`src/rtl/fetch_sequencer_pkg.sv`:
```
// ---------------------------------------------------------------------------
// fetch_sequencer_pkg
// Shared pipeline definitions for the instruction-fetch sequencer:
//   - state_t        : sequencer FSM encoding (RUN / HALT)
//   - PC_RESET_DEFAULT / PC_INC_DEFAULT : default fetch address and increment
//   - CNT_MAX        : saturation value of the 16-bit event counters
// ---------------------------------------------------------------------------
package fetch_sequencer_pkg;

    typedef enum logic {
        ST_RUN  = 1'b0,
        ST_HALT = 1'b1
    } state_t;

    localparam logic [15:0] PC_RESET_DEFAULT = 16'h0000;
    localparam logic [15:0] PC_INC_DEFAULT   = 16'd2;
    localparam logic [15:0] CNT_MAX          = 16'hFFFF;

endpackage

```
`src/rtl/fetch_sequencer_counter.sv`:
```
// ---------------------------------------------------------------------------
// sat_counter16
// 16-bit event counter with synchronous clear and saturation at 16'hFFFF.
// Ports:
//   clk    : clock
//   clear  : synchronous clear (wins over enable)
//   enable : count one event this cycle
//   count  : current count value
// ---------------------------------------------------------------------------
module sat_counter16
    import fetch_sequencer_pkg::*;
(
    input  logic        clk,
    input  logic        clear,
    input  logic        enable,
    output logic [15:0] count
);

    logic [15:0] count_reg;

    always_ff @(posedge clk) begin
        if (clear) begin
            count_reg <= 16'h0000;
        end else if (enable && (count_reg != CNT_MAX)) begin
            count_reg <= count_reg + 16'd1;
        end
    end

    assign count = count_reg;

endmodule

```
`src/rtl/fetch_sequencer.sv`:
```
// ---------------------------------------------------------------------------
// fetch_sequencer
// Chooses the next fetch address and the pipeline hold/flush controls from
// branch, jump, load-use and HALT events, and counts stall and redirect
// events.
// Parameters:
//   PC_RESET : fetch address presented while reset is high
//   PC_INC   : sequential fetch increment in bytes
// Ports:
//   clk, reset            : clock, synchronous active-high reset
//   pc_in                 : current program-counter value
//   load_use              : load-use hazard on the ID-stage instruction
//   branch_taken/_target  : EX-stage taken branch and its destination
//   jump/jump_target      : ID-stage jump and its destination
//   halt_detect           : ID-stage HALT decoded
//   resume                : restart request, used only while halted
//   next_pc               : address for the PC register
//   pc_stall              : PC holds its value
//   if_id_write           : 0 = IF/ID holds its value
//   if_id_flush           : IF/ID loads a NOP
//   id_ex_flush           : ID/EX loads a bubble
//   halted                : FSM is in HALT
//   stall_cnt / flush_cnt : saturating load-use stall / redirect counters
// ---------------------------------------------------------------------------
module fetch_sequencer
    import fetch_sequencer_pkg::*;
#(
    parameter logic [15:0] PC_RESET = PC_RESET_DEFAULT,
    parameter logic [15:0] PC_INC   = PC_INC_DEFAULT
) (
    input  logic        clk,
    input  logic        reset,
    input  logic [15:0] pc_in,
    input  logic        load_use,
    input  logic        branch_taken,
    input  logic [15:0] branch_target,
    input  logic        jump,
    input  logic [15:0] jump_target,
    input  logic        halt_detect,
    input  logic        resume,
    output logic [15:0] next_pc,
    output logic        pc_stall,
    output logic        if_id_write,
    output logic        if_id_flush,
    output logic        id_ex_flush,
    output logic        halted,
    output logic [15:0] stall_cnt,
    output logic [15:0] flush_cnt
);

    state_t      state_reg;
    logic [1:0]  cnt_en;          // [0] load-use stall, [1] redirect
    logic [15:0] cnt_val [2];

    // A halt_detect alongside a branch or jump belongs to the flushed path,
    // so HALT is entered only when it is the highest-priority event.
    always_ff @(posedge clk) begin
        if (reset) begin
            state_reg <= ST_RUN;
        end else begin
            case (state_reg)
                ST_RUN: begin
                    if (!branch_taken && !jump && !load_use && halt_detect) begin
                        state_reg <= ST_HALT;
                    end
                end
                ST_HALT: begin
                    if (resume) begin
                        state_reg <= ST_RUN;
                    end
                end
                default: state_reg <= ST_RUN;
            endcase
        end
    end

    always_comb begin
        next_pc     = pc_in + PC_INC;
        pc_stall    = 1'b0;
        if_id_write = 1'b1;
        if_id_flush = 1'b0;
        id_ex_flush = 1'b0;
        halted      = 1'b0;
        cnt_en      = 2'b00;

        if (reset) begin
            next_pc     = PC_RESET;
            if_id_flush = 1'b1;
            id_ex_flush = 1'b1;
        end else if (state_reg == ST_HALT) begin
            // Outputs stay at HALT values even in the resume cycle.
            halted      = 1'b1;
            pc_stall    = 1'b1;
            if_id_flush = 1'b1;
            id_ex_flush = 1'b1;
            next_pc     = pc_in;
        end else if (branch_taken) begin
            next_pc     = branch_target;
            if_id_flush = 1'b1;
            id_ex_flush = 1'b1;
            cnt_en[1]   = 1'b1;
        end else if (jump) begin
            next_pc     = jump_target;
            if_id_flush = 1'b1;
            cnt_en[1]   = 1'b1;
        end else if (load_use) begin
            next_pc     = pc_in;
            pc_stall    = 1'b1;
            if_id_write = 1'b0;
            id_ex_flush = 1'b1;
            cnt_en[0]   = 1'b1;
        end else if (halt_detect) begin
            next_pc     = pc_in;
            pc_stall    = 1'b1;
            if_id_flush = 1'b1;
        end
    end

    generate
        for (genvar gi = 0; gi < 2; gi++) begin : g_cnt
            sat_counter16 u_cnt (
                .clk    (clk),
                .clear  (reset),
                .enable (cnt_en[gi]),
                .count  (cnt_val[gi])
            );
        end
    endgenerate

    assign stall_cnt = cnt_val[0];
    assign flush_cnt = cnt_val[1];

endmodule

```
`config.mk`:
```
export PLATFORM = ihp-sg13g2
export DESIGN_NAME = fetch_sequencer
export DESIGN_NICKNAME = d
export VERILOG_FILES = /design/src/rtl/fetch_sequencer_pkg.sv /design/src/rtl/fetch_sequencer_counter.sv /design/src/rtl/fetch_sequencer.sv
export SDC_FILE = /design/constraint.sdc
export NUM_CORES = 1
export LEC_CHECK = 0
export BUFFER_PORTS_ARGS = -buffer_cell sg13g2_buf_4
export CAP_MARGIN = 10
export CORE_MARGIN = 24
export CORE_UTILIZATION = 45
export DETAILED_ROUTE_END_ITERATION = 10
export PLACE_DENSITY = 0.73
export SYNTH_ARGS = -nofsm -noshare
export SYNTH_HDL_FRONTEND = slang
export SYNTH_SLANG_ARGS = --single-unit
```
`constraint.sdc`:
```
create_clock -name clk -period 2.1 [get_ports clk]
set_input_delay 0.63 -clock clk [delete_from_list [all_inputs] [get_ports clk]]
set_output_delay 0.63 -clock clk [all_outputs]
set_load 0.005 [all_outputs]
```
Word-level counts from Yosys, hierarchy flattened
Cells that the tools add are included.

storage, ports and cells
  register bits = 33
  input bits = 55
  output and inout port bits = 53
  logic and storage cells = 54

operators by class
  $add $sub $neg = 3
  equality and inequality tests = 2
  multiplexer cells = 37
  bitwise gates (word level) = 1
  reduce and logical (&&, ||, !) cells = 8

operators with widths
  operator                 number
  $mux W16                 6
  $add A16 B1 Y16 const B  2
  $ne A16 B16 Y1 const B   2
  $mux W1                  28
  $add A16 B2 Y16 const B  1
  $logic_and A1 B1 Y1      5
  $mux W2                  2
  $logic_not A1 Y1         3
  $pmux W1 S2              1
  $not A1 Y1               1

Logic depth before layout (Yosys ltp)
Gate-level depths: netlist of the first run.

  depth after elaboration = 7
  depth in mapped cells = 8
  mapped depth without buffers = 5

Hierarchy
From an unflattened synthesis of the first run, not the netlist that was laid out.

unflattened totals
  cells, all modules = 351
  area total of the unflattened synthesis = 4765.8 µm²

by module, submodules not included
  module           instances  cells an instance  area each (µm²)  seq. area each (µm²)
  sat_counter16    2          96                 1571.3           783.8
  fetch_sequencer  1          159                1623.2           49.0

Least setup slack after synthesis of the first run
OpenSTA, ideal clock, no wires.

  path kind = input -> output
  from = input port load_use
  to = output port next_pc[11]
  arrival = 1.411 ns
  data required time = 1.470 ns
  path slack = 0.059 ns
  stages on the path = 6
  buffers on the path = 1
  cells stage by stage = or2_1 > buf_4 > nor4_2 > nand4_1 > mux2_1 > a21oi_1

on the way
  longest elaborated chain between the ends = 5

ends and longest elaborated chain
  element      RTL line                source
  from (decl)  fetch_sequencer.sv:34   input logic load_use,
  $mux W16     fetch_sequencer.sv:106  end else if (load_use) begin
  $mux W16     fetch_sequencer.sv:102  end else if (jump) begin
  $mux W16     fetch_sequencer.sv:97   end else if (branch_taken) begin
  $mux W16     fetch_sequencer.sv:90   end else if (state_reg == ST_HALT) begin
  $mux W16     fetch_sequencer.sv:86   if (reset) begin
  to (decl)    fetch_sequencer.sv:41   output logic [15:0] next_pc,

No other way between the ends.

Final worst setup path of the first run
  from = input port load_use
  to = output port next_pc[8]

The elaborated chain is that of the path after synthesis.

==> run summary, run 1 <==
status = finished with violations
violated checks = setup timing
Metal2 GRT Util = 24.0%
crit-path cells = buf_16, buf_1, buf_8, nor2_2, nand4_1, nor2_2, nor3_1, nor4_1, buf_4
clock root cell = buf_4
post-synthesis sequential area ratio = 34.6%
htree depth = 3
nets@finish = 600
full die area = 22500 sq um
Mapped Avg Cell Area = 13.7 sq um
setup TNS = -1.41 ns
max-fanout violation count = 0
drt first pass iters = 4
PortBufs = 107
number of cells on the critical path = 9
wl on Metal2 = 8150 um
critical path class = input port to output pin
biggest area consumer among synthesized cells = dfrbpq_1
grt ovf = 0
final wirelength = 14100 um
Sw Share = 18.9%
gpl congestion = 0.515
Clk pwr share = 22.2%
Hold Path Depth = 2
Max Fclk = 443 MHz
deepest clock path buffer count = 2
Top Usage Layer GRT = Metal2
CP endpoint kind = output pin
Top delay family on crit path = simple AND/OR/NAND/NOR gates
Arr. time, crit path = 1.63 ns
Tmin final = 2.26 ns
CTS Sinks = 33
gr usage total = 8.45%
max incr delay on CP = 0.20 ns
mapped cell area = 4670 sq um
Combinational Power Share = 18.9%
P_int = 1.18 mW
mux cell area share after synthesis = 3.50%
CTS tree = done
post-synth cell types = 34
Layout Skew = 0.00661 ns
RSZ-0062 raised after global routing = true
P&R area growth vs syn = 59.3%
Die W = 150 um
hold_ws = 0.319 ns
initial core utilization = 46.7%
Well Taps = 0
Placed Area = 6760 sq um
ANT cells = 0
worst-margin pin slew = 0.332 ns
Final Hold Fails = 0
period utilisation layout = 107%
Metal3 Wirelength = 5280 um
number of remaining DRC errors = 0
Sequential Power Share = 58.9%
Synth Instances = 340
total CTS buffers = 9
Clock Pin Slew Worst Setup and Hold Paths = 0.04 ns
wire per inst = 25.6 um
row count = 26
detailed-placement wirelength estimate = 11300 um
maximum capacitance violations = 0
IO Pins = 108
PnR worst setup slack = -0.156 ns
Largest register FFs = 32
Metal4 wire len = 625 um
GRT Metal3 Usage = 11.3%
vias per cell = 5.68
number of global-route vias before repair = 3059
Die Y = 150 um
xor and xnor area share after synthesis = 4.66%
fill cell count = 478
Slew HR = 86.7%
Vias = 3124
worst path required time = 1.47 ns
first-pass GRT wire length = 21000 um
Clock Latency Late Sink = 0.23 ns
Crit path top cell by count = nor2_2
Final setup viols = 13
total chip power = 1.46 mW
Yosys reg bits = 33
top_reg_cell synth = dfrbpq_1
Max IR drop VDD = 3.09 mV
initial antenna violation count = 0
ratio of cells with drive above 1 in the final layout = 29.8%
Synth top area share = 34.6%
Power Dens Cells = 196 nW/um^2
CP max stage cell = nand4_1
WP buf/inv = 4
simple-gate share of the synthesized area = 35.6%
Startpoint Class = input port
Slew Viols, Final = 0
most common cell after layout, fill and taps aside = buf_4
drt initial violations = 192
design area = 7440 sq um
Placement Setup Slack = -0.146 ns
Psw = 276 uW
reg2reg path depth = 5
Compound-Gate Fraction of Synth Area = 14.8%
Metal4 Resource Use GR = 0%
HP Class = flip-flop to flip-flop
largest cells by area after synthesis = dfrbpq_1, nor2_1, a21oi_1
largest net degree at the start of global routing = 9
most frequent cells in the layout = buf_4, buf_1, nor2_1
Core Box Area = 10000 sq um
Lkg Pwr = 218 nW
main combinational cell family by area after synthesis = simple AND/OR/NAND/NOR gates
YS warnings = 1
critical path fanouts, max = 5
Post-DRT Antenna Nets = 0
synthesized netlist by cell type, types with 2 or more instances:
cell type  number
nor2b_1         6
inv_1          21
a221oi_1        8
o21ai_1        14
nand3_1        18
nand3b_1        3
nor3_2          2
or3_1           3
nor3_1         12
buf_1          12
a21oi_1        26
a22oi_1        11
or2_1           6
and3_1          6
and4_1          7
dfrbpq_1       33
nand4_1        14
xor2_1          3
nand2b_1        8
nor4_1          8
nor2_1         44
mux2_1          9
xnor2_1        12
and2_1         11
buf_8           3
buf_4           2
nand2_1        24
a21o_1          6
nor4_2          3
worst reg2reg max path: stages, from the launching register on:
cell	delay, ns
dfrbpq_1	0.25
nand4_1	0.32
nor4_2	0.28
a21oi_2	0.16
nand3_1	0.09
mux2_1	0.17
final cells by class:
| class | count | area (sq um) | area share [%] |
|---|---|---|---|
| clock buffers | 9 | 131 | 1.76 |
| inverters | 21 | 114 | 1.54 |
| tie cells | 33 | 240 | 3.22 |
| clock inverters | 7 | 38.1 | 0.512 |
| multi-input cells | 267 | 2840 | 38.1 |
| repair buffers | 180 | 2460 | 33.1 |
| flip-flops and latches | 33 | 1620 | 21.7 |
logic make-up after synthesis:
family | after synthesis
AND/OR/NAND/NOR | 177
AO/OA/AOI/OAI | 66
buffers and inverters | 39
flip-flops | 33
XOR/XNOR | 15
multiplexers | 9
other | 1
power groups by stage:
stage	Combinational, mW	Sequential, mW	Clock [mW]
CTS	0.256	0.860	0.333
detailed placement	0.230	0.870	0
global placement	0.225	0.870	0
finish	0.277	0.860	0.324
global route	0.298	0.860	0.360
floorplan	0.0872	0.869	0
per-stage QoR:
| stage | std cells | utilization (%) |
|---|---|---|
| floorplan | 372 | - |
| global placement | 523 | 67.6 |
| detailed placement | 523 | 67.6 |
| CTS | 543 | 72.2 |
| global route | 550 | 74.4 |
| finish | 550 | 74.4 |
metal layers:
metal   share of wire, %  vias to the layer above
Metal5                 0                        -
Metal3                38                       86
Metal1                 -                     1619
Metal4               4.4                        0
Metal2                58                     1419
path summary, 6_finish.rpt:
path	from	end	slack (ns)
setup / recovery	load_use	next_pc[8]	-0.16
hold reg to reg	g_cnt[1].u_cnt.count[15]$_SDFFE_PP0P_	g_cnt[1].u_cnt.count[15]$_SDFFE_PP0P_	0.32
hold / removal	g_cnt[1].u_cnt.count[15]$_SDFFE_PP0P_	g_cnt[1].u_cnt.count[15]$_SDFFE_PP0P_	0.32
setup reg to reg	g_cnt[0].u_cnt.count[7]$_SDFFE_PP0P_	g_cnt[0].u_cnt.count[3]$_SDFFE_PP0P_	0.71
repair_timing:
action / CTS / global route
setup buffers: 4 / 10
hold buffers: 0 / 0
pin swaps: 13 / 27
gates resized for setup: 29 / 27
setup endpoints to repair: 14 / 16
Note: power is estimated with default switching activity, not from simulation.
==> inputs of run 2 (changes only) <==
--- a/config.mk
+++ b/config.mk
@@ -11,6 +11,7 @@
 export CORE_UTILIZATION = 45
 export DETAILED_ROUTE_END_ITERATION = 10
 export PLACE_DENSITY = 0.73
+export REMOVE_ABC_BUFFERS = 1
 export SYNTH_ARGS = -nofsm -noshare
 export SYNTH_HDL_FRONTEND = slang
 export SYNTH_SLANG_ARGS = --single-unit
==> run summary, run 2 (synthesis gave the netlist of run 1 again) <==
Vias = 3103
initial antenna violation count = 0
Core Box Area = 10000 sq um
RSZ-0062 raised after global routing = true
CTS tree = done
Psw = 272 uW
Crit Reg-Reg Startpoint = g_cnt[0].u_cnt.count[7]$_SDFFE_PP0P_
Clock Latency Late Sink = 0.22 ns
Power Dens Cells = 197 nW/um^2
total chip power = 1.45 mW
drt first pass iters = 5
gpl congestion = 0.513
status = finished with violations
total CTS buffers = 9
most common cell after layout, fill and taps aside = buf_4
maximum capacitance violations = 0
Min-Delay Endpoint = g_cnt[1].u_cnt.count[15]$_SDFFE_PP0P_
violated checks = setup timing
P_int = 1.18 mW
Sw Share = 18.7%
critical path class = input port to output pin
Final setup viols = 12
drt initial violations = 263
most frequent cells in the layout = buf_4, buf_1, nor2_1
HP Class = flip-flop to flip-flop
number of remaining DRC errors = 0
Max IR drop VDD = 4.98 mV
number of global-route vias before repair = 3103
Well Taps = 0
period utilisation layout = 106%
beginning of the worst hold path = g_cnt[1].u_cnt.count[15]$_SDFFE_PP0P_
worst-margin pin slew = 0.358 ns
IO Pins = 108
Die W = 150 um
Clk pwr share = 22.0%
placed cells = 520
deepest clock path buffer count = 2
Startpoint Class = input port
Arr. time, crit path = 1.59 ns
Slew HR = 85.7%
Post-DRT Antenna Nets = 0
fill cell count = 477
area of the multi-input gates = 2850 sq um
Max Fclk = 451 MHz
Layout Skew = 0.00270 ns
fin cells = 545
Slew Viols, Final = 0
grt ovf = 0
reg2reg path depth = 5
Layout Utilization = 73.9%
vias per cell = 5.69
htree depth = 3
Clock Pin Slew Worst Setup and Hold Paths = 0.04 ns
initial core utilization = 46.7%
Largest register FFs = 32
worst path required time = 1.47 ns
Hold Path Depth = 2
Placement Setup Slack = -0.136 ns
first-pass GRT wire length = 20800 um
reg2reg end = g_cnt[0].u_cnt.count[3]$_SDFFE_PP0P_
Final Hold Fails = 0
PortBufs = 107
Tmin final = 2.22 ns
CTS Sinks = 33
PnR worst setup slack = -0.119 ns
clock root cell = buf_4
P&R area growth vs syn = 58.3%
CP endpoint kind = output pin
max-fanout violation count = 0
wire per inst = 25.1 um
Lkg Pwr = 221 nW
Sequential Power Share = 59.1%
detailed-placement wirelength estimate = 11100 um
nets@finish = 595
Combinational Power Share = 18.9%
critical path fanouts, max = 4
ANT cells = 0
gr usage total = 8.30%
final wirelength = 13700 um
hold_ws = 0.323 ns
row count = 26
largest net degree at the start of global routing = 9
total area of sequential cells = 1620 sq um
ratio of cells with drive above 1 in the final layout = 30.6%
full die area = 22500 sq um
r2r setup slk = 0.71 ns
Die Y = 150 um
-- run 2: power groups by stage --
stage | combinational, mW | clock, mW | sequential (mW)
2_1_floorplan | 0.0714 | 0 | 0.870
3_3_place_gp | 0.227 | 0 | 0.870
3_5_place_dp | 0.231 | 0 | 0.870
4_1_cts | 0.259 | 0.332 | 0.860
5_1_grt | 0.297 | 0.360 | 0.860
6_report | 0.274 | 0.320 | 0.860
-- run 2: per-layer routing --
metal	wire length [um]	share of wire [%]	global-route usage, %
Metal5	9	0.066	0
Metal4	870	6.3	0.436
Metal3	5310	39	11.6
Metal2	7520	55	22.5
-- run 2: layout make-up --
class,instances,share of cell area [%]
Clock buffer,9,1.77
Clock inverter,7,0.516
Inverter,21,1.55
Multi-Input combinational cell,267,38.5
Sequential cell,33,21.9
Tie cell,33,3.24
Timing Repair Buffer,175,32.5
-- run 2: worst max-delay path by stage --
stage	from	to
finish	pc_in[6]	next_pc[13]
global placement	load_use	next_pc[12]
global route	pc_in[5]	next_pc[13]
CTS	pc_in[6]	next_pc[13]
detailed placement	load_use	next_pc[12]
floorplan	branch_taken	next_pc[8]
-- run 2: critical path: stages --
cell,delay (ns)
buf_16,0.05
nand4_1,0.17
nor4_2,0.17
buf_2,0.12
buf_2,0.09
nand2_2,0.05
mux2_1,0.13
a21oi_2,0.08
buf_8,0.09
-- run 2: repair_timing --
item | in CTS | in global routing
pin swaps | 20 | 14
setup buffers | 7 | 4
setup endpoints to repair | 15 | 15
resized for setup | 36 | 18
hold buffers | 0 | 0
-- run 2: per-stage QoR --
stage	TNS, ns	instance area [sq um]
after floorplan	-0.0885	4700
after global placement	-1.23	6750
after detailed placement	-1.31	6750
after CTS	-0.449	7240
after global routing	-1.86	7390
final	-0.781	7390
==> inputs of run 3 (changes only) <==
--- a/config.mk
+++ b/config.mk
@@ -9,9 +9,12 @@
 export CAP_MARGIN = 10
 export CORE_MARGIN = 24
 export CORE_UTILIZATION = 45
+export CTS_CLUSTER_SIZE = 5
 export DETAILED_ROUTE_END_ITERATION = 10
 export PLACE_DENSITY = 0.73
 export REMOVE_ABC_BUFFERS = 1
+export SLEW_MARGIN = 20
 export SYNTH_ARGS = -nofsm -noshare
 export SYNTH_HDL_FRONTEND = slang
+export SYNTH_HIERARCHICAL = 1
 export SYNTH_SLANG_ARGS = --single-unit
==> run summary, run 3 <==
Crit Reg-Reg Startpoint = state_reg$_SDFF_PP0_
initial core utilization = 47.2%
CTS Sinks = 33
crit-path cells = buf_16, and4_1, and3_2, buf_8, nand3_1, a21oi_1, or2_1, buf_4
post-synthesis sequential area ratio = 33.9%
xor and xnor area share after synthesis = 0.305%
Compound-Gate Fraction of Synth Area = 19.7%
CTS Hold Bufs = 0
Startpoint Class = input port
gr usage total = 8.19%
beginning of the worst hold path = g_cnt[1].u_cnt/count[10]$_SDFFE_PP0P_
crit path launch = pc_in[2]
first-pass GRT wire length = 20800 um
worst-margin pin slew = 0.279 ns
P_int = 1.16 mW
top_reg_cell synth = dfrbpq_1
drt initial violations = 304
ANT cells = 0
largest net degree at the start of global routing = 9
most common cell after layout, fill and taps aside = buf_4
Max Fclk = 471 MHz
Tmin final = 2.12 ns
largest cells by area after synthesis = dfrbpq_1, a21oi_1, o21ai_1
violated checks = setup timing
Synth top cells by count = a21oi_1, o21ai_1, dfrbpq_1, inv_1, nand3_1
main combinational cell family by area after synthesis = simple AND/OR/NAND/NOR gates
Max IR drop VDD = 1.84 mV
Die W = 151 um
maximum capacitance violations = 0
status = finished with violations
HP Class = flip-flop to flip-flop
biggest area consumer among synthesized cells = dfrbpq_1
htree depth = 3
max incr delay on CP = 0.18 ns
CTS tree = done
Post-DRT Antenna Nets = 0
Slew Viols, Final = 0
detailed-placement wirelength estimate = 11200 um
drt first pass iters = 4
mapped cell area = 4770 sq um
Sequential Power Share = 59.8%
Lkg Pwr = 236 nW
Arr. time, crit path = 1.49 ns
number of remaining DRC errors = 0
Sw Share = 19.1%
Clk pwr share = 23.4%
period utilisation layout = 101%
critical path class = input port to output pin
number of global-route vias before repair = 3132
PnR worst setup slack = -0.0226 ns
simple-gate share of the synthesized area = 35.7%
Well Taps = 0
total CTS buffers = 9
setup TNS = -0.0478 ns
mux cell area share after synthesis = 2.66%
vias per cell = 5.96
CP endpoint kind = output pin
worst path required time = 1.47 ns
clock root cell = buf_4
Core Box Area = 10100 sq um
total chip power = 1.43 mW
deepest clock path buffer count = 2
Clock Latency Late Sink = 0.23 ns
Combinational Power Share = 16.8%
IO Pins = 108
ratio of cells with drive above 1 in the final layout = 27.3%
critical path fanouts, max = 5
RSZ-0062 raised after global routing = true
Psw = 274 uW
Largest register FFs = 32
Final setup viols = 5
Power Dens Cells = 200 nW/um^2
grt ovf = 0
row count = 26
Die Y = 151 um
P&R area growth vs syn = 50.3%
CP max stage cell = and3_2
Slew HR = 88.9%
YS warnings = 5
final wirelength = 14000 um
Synth top area share = 33.9%
gpl congestion = 0.583
Mapped Avg Cell Area = 13.6 sq um
Final Hold Fails = 0
Clock Pin Slew Worst Setup and Hold Paths = 0.04 ns
Yosys reg bits = 33
post-synth cell types = 34
wire per inst = 25.9 um
Vias = 3211
most frequent cells in the layout = buf_4, buf_1, o21ai_1
nets@finish = 589
PortBufs = 107
Synth Instances = 351
max-fanout violation count = 0
initial antenna violation count = 0
Layout Skew = 0.00765 ns
full die area = 22800 sq um
run 3: cell count changes after synthesis, moves of 6 or more:
cell | before | now
nand4_1 | 14 | 21
nand3_1 | 18 | 26
a22oi_1 | 11 | 17
nor2_1 | 44 | 24
nand2_1 | 24 | 15
xnor2_1 | 12 | 1
o21ai_1 | 14 | 35
a21oi_1 | 26 | 35
run 3: final cells by class:
cell class,instances,area (sq um)
fill,507,2930
clock inverter,7,38.1
inverter,26,142
multi-input combinational,274,2820
tie,33,240
sequential,33,1620
clock buffer,9,131
timing repair buffer,157,2180
run 3: kinds of logic (layout without fill, tap and decap cells):
kind of cell           count (synthesis)  in the layout
buffers and inverters                 41            199
other                                  3             33
AND/OR/NAND/NOR                      170            170
XOR/XNOR                               1              1
multiplexers                           7              7
flip-flops                            33             33
AO/OA/AOI/OAI                         96             96
run 3: per-layer routing:
layer	global-route usage, %	share of wire, %	wire, um	vias up
Metal2	20.9	50	7000	1437
Metal4	0.0820	5.2	729	2
Metal1	-	-	-	1651
Metal3	12.8	45	6250	121
Metal5	0	0.014	2	-
run 3: worst max-delay path, delay by kind of cell:
kind	cells	cell delay, ns
buffers and inverters	3	0.23
AO/OA/AOI/OAI	1	0.10
AND/OR/NAND/NOR	4	0.53
run 3: timing repair:
| item | CTS | global route |
|---|---|---|
| resized for setup | 11 | 13 |
| endpoints found under the setup margin | 8 | 14 |
| setup buffers | 2 | 1 |
| pin swaps | 10 | 14 |
run 3: worst paths after layout:
check	endpoint	slack (ns)	depth (start not counted)
max	next_pc[6]	-0.02	8
max reg2reg	g_cnt[1].u_cnt/count[11]$_SDFFE_PP0P_	0.58	7
min	g_cnt[1].u_cnt/count[10]$_SDFFE_PP0P_	0.33	2
min reg2reg	g_cnt[1].u_cnt/count[10]$_SDFFE_PP0P_	0.33	2
run 3: power by group through the flow:
stage                     logic [mW]  clock network, mW  registers, mW
after floorplan               0.0669                  0          0.867
after global placement         0.214                  0          0.867
after detailed placement       0.217                  0          0.868
after CTS                      0.227              0.345          0.857
after global routing           0.261              0.374          0.857
final                          0.241              0.335          0.857
run 3: stage by stage:
step	instances	utilization (%)	worst slack, ns	instance area, sq um	hold slack, ns
after global placement	521	66.9	-0.0415	6760	0.304
after global routing	539	71.0	-0.0861	7160	0.332
after detailed placement	521	66.9	-0.0546	6760	0.306
after floorplan	366	-	0.119	4780	0.290
final	539	71.0	-0.0226	7160	0.333
after CTS	539	69.8	-0.0120	7040	0.320
